--- src/rtl/store_buffer.sv ---
// In-order store FIFO between the MEM stage and the data_mem write port.
// It also forwards load data from pending stores, or stalls the load when a store only partly covers it.
module store_buffer #(
  parameter int DATA_WIDTH = 32,
  parameter int DEPTH      = 4
) (
  input  logic                  clk,
  input  logic                  rst,
  input  logic                  st_valid,
  input  logic [DATA_WIDTH-1:0] st_addr,
  input  logic [DATA_WIDTH-1:0] st_data,
  input  logic [2:0]            st_funct3,
  output logic                  st_ready,
  input  logic                  ld_active,
  input  logic [DATA_WIDTH-1:0] ld_addr,
  input  logic [2:0]            ld_funct3,
  output logic                  fwd_hit,
  output logic [DATA_WIDTH-1:0] fwd_data,
  output logic                  ld_stall,
  output logic                  mem_wen,
  output logic [DATA_WIDTH-1:0] mem_addr,
  output logic [DATA_WIDTH-1:0] mem_wdata,
  output logic [2:0]            mem_funct3,
  output logic                  empty
);
  localparam int AW = $clog2(DEPTH);

  logic [DATA_WIDTH-1:0] ent_addr  [DEPTH];
  logic [DATA_WIDTH-1:0] ent_data  [DEPTH];
  logic [2:0]            ent_funct3[DEPTH];
  logic [AW-1:0]         wr_ptr;
  logic [AW-1:0]         rd_ptr;
  logic [AW:0]           count;

  logic                  enq;
  logic                  hit_s;
  logic                  stall_s;
  logic                  found_s;
  logic [DATA_WIDTH-1:0] fwd_s;
  logic [AW-1:0]         idx_s;
  logic [DATA_WIDTH:0]   s_lo;
  logic [DATA_WIDTH:0]   s_hi;
  logic [DATA_WIDTH:0]   l_lo;
  logic [DATA_WIDTH:0]   l_hi;

  function automatic logic [2:0] size_of(input logic [2:0] f3);
    case (f3[1:0])
      2'b00:   size_of = 3'd1;
      2'b01:   size_of = 3'd2;
      default: size_of = 3'd4;
    endcase
  endfunction

  function automatic logic [DATA_WIDTH-1:0] extend(input logic [DATA_WIDTH-1:0] d,
                                                   input logic [2:0] f3);
    case (f3)
      3'b000:  extend = {{(DATA_WIDTH-8){d[7]}}, d[7:0]};
      3'b001:  extend = {{(DATA_WIDTH-16){d[15]}}, d[15:0]};
      3'b100:  extend = {{(DATA_WIDTH-8){1'b0}}, d[7:0]};
      3'b101:  extend = {{(DATA_WIDTH-16){1'b0}}, d[15:0]};
      default: extend = d;
    endcase
  endfunction

  assign empty    = (count == {(AW+1){1'b0}});
  assign st_ready = (count != (AW+1)'(DEPTH));
  assign enq      = st_valid && st_ready &&
                    (st_funct3 == 3'b000 || st_funct3 == 3'b001 || st_funct3 == 3'b010);

  // Youngest-first scan of live entries; ranges use one extra bit so the top of memory never wraps to 0.
  always_comb begin
    hit_s   = 1'b0;
    stall_s = 1'b0;
    found_s = 1'b0;
    fwd_s   = {DATA_WIDTH{1'b0}};
    idx_s   = {AW{1'b0}};
    s_lo    = {(DATA_WIDTH+1){1'b0}};
    s_hi    = {(DATA_WIDTH+1){1'b0}};
    l_lo    = {1'b0, ld_addr};
    l_hi    = l_lo + (DATA_WIDTH+1)'(size_of(ld_funct3)) - {{DATA_WIDTH{1'b0}}, 1'b1};
    for (int k = DEPTH - 1; k >= 0; k--) begin
      idx_s = rd_ptr + AW'(k);
      s_lo  = {1'b0, ent_addr[idx_s]};
      s_hi  = s_lo + (DATA_WIDTH+1)'(size_of(ent_funct3[idx_s])) - {{DATA_WIDTH{1'b0}}, 1'b1};
      if (!found_s && ((AW+1)'(k) < count) && (s_lo <= l_hi) && (l_lo <= s_hi)) begin
        found_s = 1'b1;
        if (ent_addr[idx_s] == ld_addr && size_of(ent_funct3[idx_s]) >= size_of(ld_funct3)) begin
          hit_s = 1'b1;
          fwd_s = extend(ent_data[idx_s], ld_funct3);
        end else begin
          stall_s = 1'b1;
        end
      end else begin
        found_s = found_s;
      end
    end
  end

  assign fwd_hit    = ld_active && hit_s;
  assign ld_stall   = ld_active && stall_s;
  assign fwd_data   = fwd_hit ? fwd_s : {DATA_WIDTH{1'b0}};
  // A stalled load yields the port so the blocking store can drain.
  assign mem_wen    = !empty && (!ld_active || ld_stall);
  assign mem_addr   = ent_addr[rd_ptr];
  assign mem_wdata  = ent_data[rd_ptr];
  assign mem_funct3 = ent_funct3[rd_ptr];

  // Entry storage, written at the tail on enqueue.
  always_ff @(posedge clk) begin
    if (enq) begin
      ent_addr[wr_ptr]   <= st_addr;
      ent_data[wr_ptr]   <= st_data;
      ent_funct3[wr_ptr] <= st_funct3;
    end
  end

  // Pointer and occupancy bookkeeping.
  always_ff @(posedge clk or posedge rst) begin
    if (rst) begin
      wr_ptr <= {AW{1'b0}};
      rd_ptr <= {AW{1'b0}};
      count  <= {(AW+1){1'b0}};
    end else begin
      if (enq) wr_ptr <= wr_ptr + {{(AW-1){1'b0}}, 1'b1};
      if (mem_wen) rd_ptr <= rd_ptr + {{(AW-1){1'b0}}, 1'b1};
      case ({enq, mem_wen})
        2'b10:   count <= count + {{AW{1'b0}}, 1'b1};
        2'b01:   count <= count - {{AW{1'b0}}, 1'b1};
        default: count <= count;
      endcase
    end
  end
endmodule

--- config.mk ---
export PLATFORM = ihp-sg13g2
export DESIGN_NAME = store_buffer
export DESIGN_NICKNAME = d
export VERILOG_FILES = /design/src/rtl/store_buffer.sv
export SDC_FILE = /design/constraint.sdc
export NUM_CORES = 2
export LEC_CHECK = 0
export BUFFER_PORTS_ARGS = -buffer_cell sg13g2_buf_2
export CAP_MARGIN = 20
export CORE_ASPECT_RATIO = 0.8
export CORE_MARGIN = 25
export CORE_UTILIZATION = 27
export DETAILED_ROUTE_END_ITERATION = 10
export PLACE_DENSITY = 0.45
export SYNTH_ARGS = -nofsm -noshare
export SYNTH_HDL_FRONTEND = slang
export SYNTH_SLANG_ARGS = --single-unit
--- constraint.sdc ---
create_clock -name clk -period 6.2 [get_ports clk]
set_input_delay 0.62 -clock clk [delete_from_list [all_inputs] [get_ports clk]]
set_output_delay 0.62 -clock clk [all_outputs]
set_load 0.03 [all_outputs]
* Word level (Yosys, flattened, before mapping)
Memories as Yosys holds them, arrays and structs flattened. Index checks and enable logic that the tools add are counted.
Storage, ports and cells: word-level logic and storage cells 140, output and inout bits 104, register bits after elaboration 7, memory bits (writable) 268, input port bits 106, memories kept 3
Operators by class: equality and inequality tests 17, add/sub/neg operators 16, reductions and logical operators 37, magnitude comparators 16, multiplexer cells 48
Memory list:
- ent_addr | words 4, bits a word 32, read ports 4, clocked after Yosys merged registers in 0, wr ports 1, line 28 | logic [DATA_WIDTH-1:0] ent_addr [DEPTH];
- ent_data | words 4, bits a word 32, read ports 4, clocked after Yosys merged registers in 0, wr ports 1, line 29 | logic [DATA_WIDTH-1:0] ent_data [DEPTH];
- ent_funct3 | words 4, bits a word 3, read ports 4, clocked after Yosys merged registers in 0, wr ports 1, line 30 | logic [2:0] ent_funct3[DEPTH];
Operators with widths (number):
- $pmux 32 s4 | 4
- $mux 32 | 9
- $le 32x33->1 | 8
- $add 32x3->33 | 5
- $sub 33x1->33 const B | 5
- $eq 32x32->1 | 4
- $pmux 3 s2 | 6
- $mux 3 | 8
- $mux 1 | 21
- $logic_and 1x1->1 | 20
- $eq 2x1->1 const B | 6
- $ge 3x3->1 | 4
- $logic_not 2->1 | 5
- $logic_not 3->1 | 3
- $eq 3x1->1 const B | 2
- $eq 3x3->1 const B | 2
- $lt 1x3->1 const A | 2
- $lt 2x3->1 const A | 2
- $logic_not 1->1 | 5
- $add 2x1->2 const B | 2
- $add 2x2->2 const B | 2
- $add 3x1->3 const B | 1
- $eq 3x2->1 const B | 1
- $logic_or 1x1->1 | 3
- 4 further kinds | 4

* Depth between registers and ports, before layout
An unclocked memory read counts as a cell.
depth in word-level cells 33, gate-level depth with buffers 29, gate-level depth less buffers 17

* Least setup slack after synthesis
OpenSTA, ideal clock, no wires.
kind input -> output, from input ld_funct3[0], to output fwd_data[3], setup slack 1978 ps, required time 5580 ps, data arrival time 3602 ps, stages on the path 28, path buffers 11, cells stage by stage buf_4 > nand3_1 > buf_2 > a21o_1 > buf_1 > or4_1 > buf_2 > a21oi_1 > buf_1 > xnor2_1 > buf_1 > o21ai_1 > or2_1 > nand4_1 > nor4_1 > nand3_1 > a221oi_1 > and2_1 > buf_2 > nand2_1 > buf_4 > nor2_1 > buf_2 > nor4_1 > nand2b_1 > buf_8 > buf_8 > nor3_1
On the way: longest elaborated chain between the ends 25, elaborated cells between the ends (all ways) 56, those cells by class add/sub: 2; order compare: 8; eq/ne: 1; mux: 25; reduce/logical: 20
RTL lines:
- start: declaration | line 16 | input logic [2:0] ld_funct3,
- $eq 2x1->1 or $logic_not 2->1 (tied branches) | line 47 | case (f3[1:0])
- $pmux 3 s2 (*) | line 47
- $add 32x3->33 | line 80 | l_hi = l_lo + (DATA_WIDTH+1)'(size_of(ld_funct3)) - {{DATA_WIDTH{1'b0}}, 1'b1};
- $sub 33x1->33 | line 80
- $le 32x33->1 | line 85 | if (!found_s && ((AW+1)'(k) < count) && (s_lo <= l_hi) && (l_lo <= s_hi)) begin
- $logic_and 1x1->1 (2 in a row) | line 85
- $mux 1 | line 85
- $logic_not 1->1 | line 85
- (+4 left out)
- $logic_not 1->1 | line 85
- $logic_and 1x1->1 (3 in a row) | line 85
- $mux 1 | line 85
- $logic_not 1->1 | line 85
- $logic_and 1x1->1 (3 in a row) | line 85
- $mux 1 | line 85
- $logic_and 1x1->1 | line 99 | assign fwd_hit = ld_active && hit_s;
- $mux 32 (*) | line 101 | assign fwd_data = fwd_hit ? fwd_s : {DATA_WIDTH{1'b0}};
- end: declaration | line 18 | output logic [DATA_WIDTH-1:0] fwd_data,
Every way passes the cells marked *; elsewhere a longest branch is shown, timed or not. The select of a mux whose other input is x is not followed.

* Worst setup path in the final report
from input ld_addr[6], to output fwd_data[26]
On the way: longest elaborated chain between the ends 23, elaborated cells between the ends (all ways) 53, those cells by class add/sub: 2; order compare: 8; eq/ne: 4; mux: 20; reduce/logical: 19
RTL lines:
- start: declaration | line 15 | input logic [DATA_WIDTH-1:0] ld_addr,
- $add 32x3->33 | line 80
- $sub 33x1->33 | line 80
- $le 32x33->1 | line 85
- $logic_and 1x1->1 (2 in a row) | line 85
- $mux 1 | line 85
- $logic_not 1->1 | line 85
- $logic_and 1x1->1 (3 in a row) | line 85
- $mux 1 | line 85
- $logic_not 1->1 | line 85
- $logic_and 1x1->1 (3 in a row) | line 85
- $mux 1 | line 85
- $logic_not 1->1 | line 85
- $logic_and 1x1->1 (3 in a row) | line 85
- $mux 1 | line 85
- $logic_and 1x1->1 | line 99
- $mux 32 (*) | line 101
Every way passes the cells marked *; elsewhere a longest branch is shown, timed or not.

==> results.md <==
* Status: complete, no violations
* Hold WC Path Type: reg2reg
* Largest cells by area after synthesis: dfrbpq_1 (21%), mux2_1 (12%), mux4_1 (10%)
* Hold Slack at approximately 0.27 ns
* Synth cell count leaders: buf_1 (482), mux2_1 (429), a21oi_1 (276), dfrbpq_1 (275), xnor2_1 (275)
* Worst Setup End Kind: primary output
* First-pass GRT wire length at about 290 mm
* Reg2Reg Depth at 20
* DRC Markers at 0
* Port Buf Inserts at roughly 210
* Final TNS setup at 0 ns
* DR WL/cell at roughly 43 µm
* RSZ-0062 raised after global routing: no
* Post-route clock period utilization at 94.5%
* Cell count after synthesis at ~4500
* # Taps at 0
* Die width at slightly below 600 µm
* Final Hold Vio Count at 0
* Rel. slew slack at about three quarters
* CTS Buf Count at 44
* Most common cell in the netlist: buf_1
* Worst R2R End: rd_ptr[1]
* Detailed Route WL at slightly above 200 mm
* Max Fclk at 0.171 GHz
* CTS Root Buffer Type: buf_16
* Final Max Tran Viols at 0
* Post-DP Area at 63800 µm²
* Hold endpoint: ent_funct3[1][2]
* WL Metal3 at 105 mm
* CTS Buffer Depth at 3
* Crit path time final at about 5.9 ns
* Routability cong. at 0.543
* CP arrival at between 5 and 6 ns
* Seq/Total Area, Yosys at about a fifth
* Clock transition at path regs at 0.02 ns
* Die footprint at between 200000 and 300000 µm²
* Max-cap check violation count at 0
* Pin count of the biggest net entering global routing at 9
* Most frequent CP cell: buf_1
* Max incr delay on CP at between 0.5 and 0.6 ns
* Syn_area_per_cell at approximately 14 µm²
* Top-area cell type share of the netlist area at around a fifth
* Netlist Area Pre-Place at ~64000 µm²
* H-tree depth at 3
* Synth-to-Final Area Change at 4.29%
* Wl on Metal2 at about 91 mm
* RR Startpoint: rd_ptr[1]
* Worst Hold Launch: ent_funct3[1][2]
* Post-synth top flop: dfrbpq_1
* IO Pins at 210
* Initial antenna violation count at 1
* Share of layout cells above drive strength 1 at 6.68%
* 1st-iter DRT viols at around 2300
* Flop2flop setup slack at approximately 1.5 ns
* Clock sink count at 275
* Die Height at roughly 480 µm
* Global Route Usage Sum at 8.88%
* Slowest CP cell: a221oi_1
* Slew @ Worst Pin at about 0.64 ns
* Synth area leader: dfrbpq_1
* Drt pass-1 iters at 5
* Num rows at 114
* Synth unique cells at between 40 and 50
* Detail Placement HPWL at between 150 and 200 mm
* Yosys warns at 1
* Core Area at approximately 230000 µm²
* Crit path launch type: input port
* Diode count at 0
* CP required at between 5 and 6 ns
* CTS tree: built
* Metal4 wire length at approximately 7.7 mm
* Total congestion overflow at 0
* Initial Util at roughly 27%
* Vias/cell at 7.16
* Final setup vio count at 0
* Vias at about 34000
* Worst path cell trace: buf_2 > and4_1 > nand3_1 > o21ai_1 > nand2_1 > a221oi_1 > nor2_1 > nor2b_1 > nand4_1 > nor4_1 > nand3_1 > a221oi_1 > nor3_2 > nor2_1 > and4_1 > buf_1 > buf_1 > buf_1 > nand2b_1 > a21oi_1 > buf_2
* Post-route cell area at around 66000 µm²
* Routed Antenna Nets at 0
* Final clock skew at just under 0.02 ns
* Hold depth at 1
* Critical path class: in2out
* Max-fanout violation count at 0
* Yosys reg bits at between 200 and 300
* Clock Latency Late Sink at 0.31 ns
* Final #Nets at a little under 5000
* Worst Path Max Fanout at 8
* Vias in the first global route at between 30000 and 40000
==> stage by stage <==
step / util (%) / std cells / setup WS [ns]
detailed placement: 27.3 / 4640 / 0.480
CTS: 28.2 / 4691 / 0.212
global placement: 27.3 / 4640 / 0.479
global route: 28.4 / 4719 / 0.000879
finish: 28.4 / 4719 / 0.339
floorplan: - / 4719 / 1.98
==> worst max-delay path, delay by kind of cell <==
kind / cells / cell delay (ns)
AOI/OAI and AO/OA: 4 / 1.26
buffers and inverters: 5 / 0.87
and+or+nand+nor: 12 / 2.46
==> cells by family after synthesis <==
kind of cell | after synthesis | share of synthesized area, %
compound gates | 825 | 13.7
xor+xnor | 332 | 7.57
buf+inv | 868 | 12.2
flops | 275 | 21.2
mux | 602 | 22.6
other cells | 1 | 0.0114
simple gates | 1549 | 22.9
==> state kept, by name, indices dropped and copies added (netlist names) <==
register    flops
ent_addr      128
wr_ptr          2
ent_funct3     12
count           3
rd_ptr          2
ent_data      128
==> timing repair <==
action / CTS / global route
hold buffers: 0 / 0
resized for setup: 0 / 4
setup buffers: 0 / 28
setup endpoints to repair: 0 / 32
==> layout by cell type (no fill, tap or decap), drive strengths merged <==
master | netlist | final
a21o | 110 | 110
a21oi | 279 | 279
a221oi | 115 | 115
a22oi | 104 | 104
and2 | 139 | 139
and3 | 68 | 68
and4 | 48 | 48
buf | 737 | 736
dfrbpq | 275 | 275
inv | 131 | 132
mux2 | 429 | 429
mux4 | 173 | 173
nand2 | 251 | 251
nand2b | 81 | 81
nand3 | 164 | 164
nand3b | 24 | 24
nand4 | 129 | 129
nor2 | 249 | 249
nor2b | 54 | 54
nor3 | 134 | 134
nor4 | 90 | 90
o21ai | 217 | 217
or2 | 59 | 59
or3 | 23 | 23
or4 | 36 | 36
tiehi | 1 | 268
xnor2 | 275 | 275
xor2 | 57 | 57
==> how the worst max path moves through the flow <==
| stage | depth (start not counted) | to | from | slack [ns] |
|---|---|---|---|---|
| 2_1_floorplan | 28 | fwd_data[3] | ld_funct3[0] | 1.98 |
| 3_3_place_gp | 22 | fwd_data[26] | ld_addr[4] | 0.48 |
| 3_5_place_dp | 21 | fwd_data[3] | ld_funct3[0] | 0.48 |
| 4_1_cts | 23 | fwd_data[26] | rd_ptr[0] | 0.21 |
| 5_1_grt | 26 | fwd_data[4] | rd_ptr[1] | 0.0009 |
| 6_report | 21 | fwd_data[26] | ld_addr[6] | 0.34 |
==> final cells by class <==
class                           count  area [µm²]
Sequential cell                   275       13500
Clock inverter                      1        7.26
Inverter                          131         715
Clock buffer                       50        2250
Timing Repair Buffer              686        5550
Tie cell                          268        1950
Fill cell                       16004      167000
Multi-Input combinational cell   3308       42500
==> metal layers <==
metal	track usage [%]	up-vias	part of all wire, %
Metal1	-	16436	-
Metal2	18.8	16211	45
Metal3	16.7	1107	51
Metal4	0.134	41	3.8
Metal5	0.0536	-	0.39
Power is left out: the tool's default activity adds up to more than one toggle a clock period on the data nets, which glitch-free logic cannot reach.
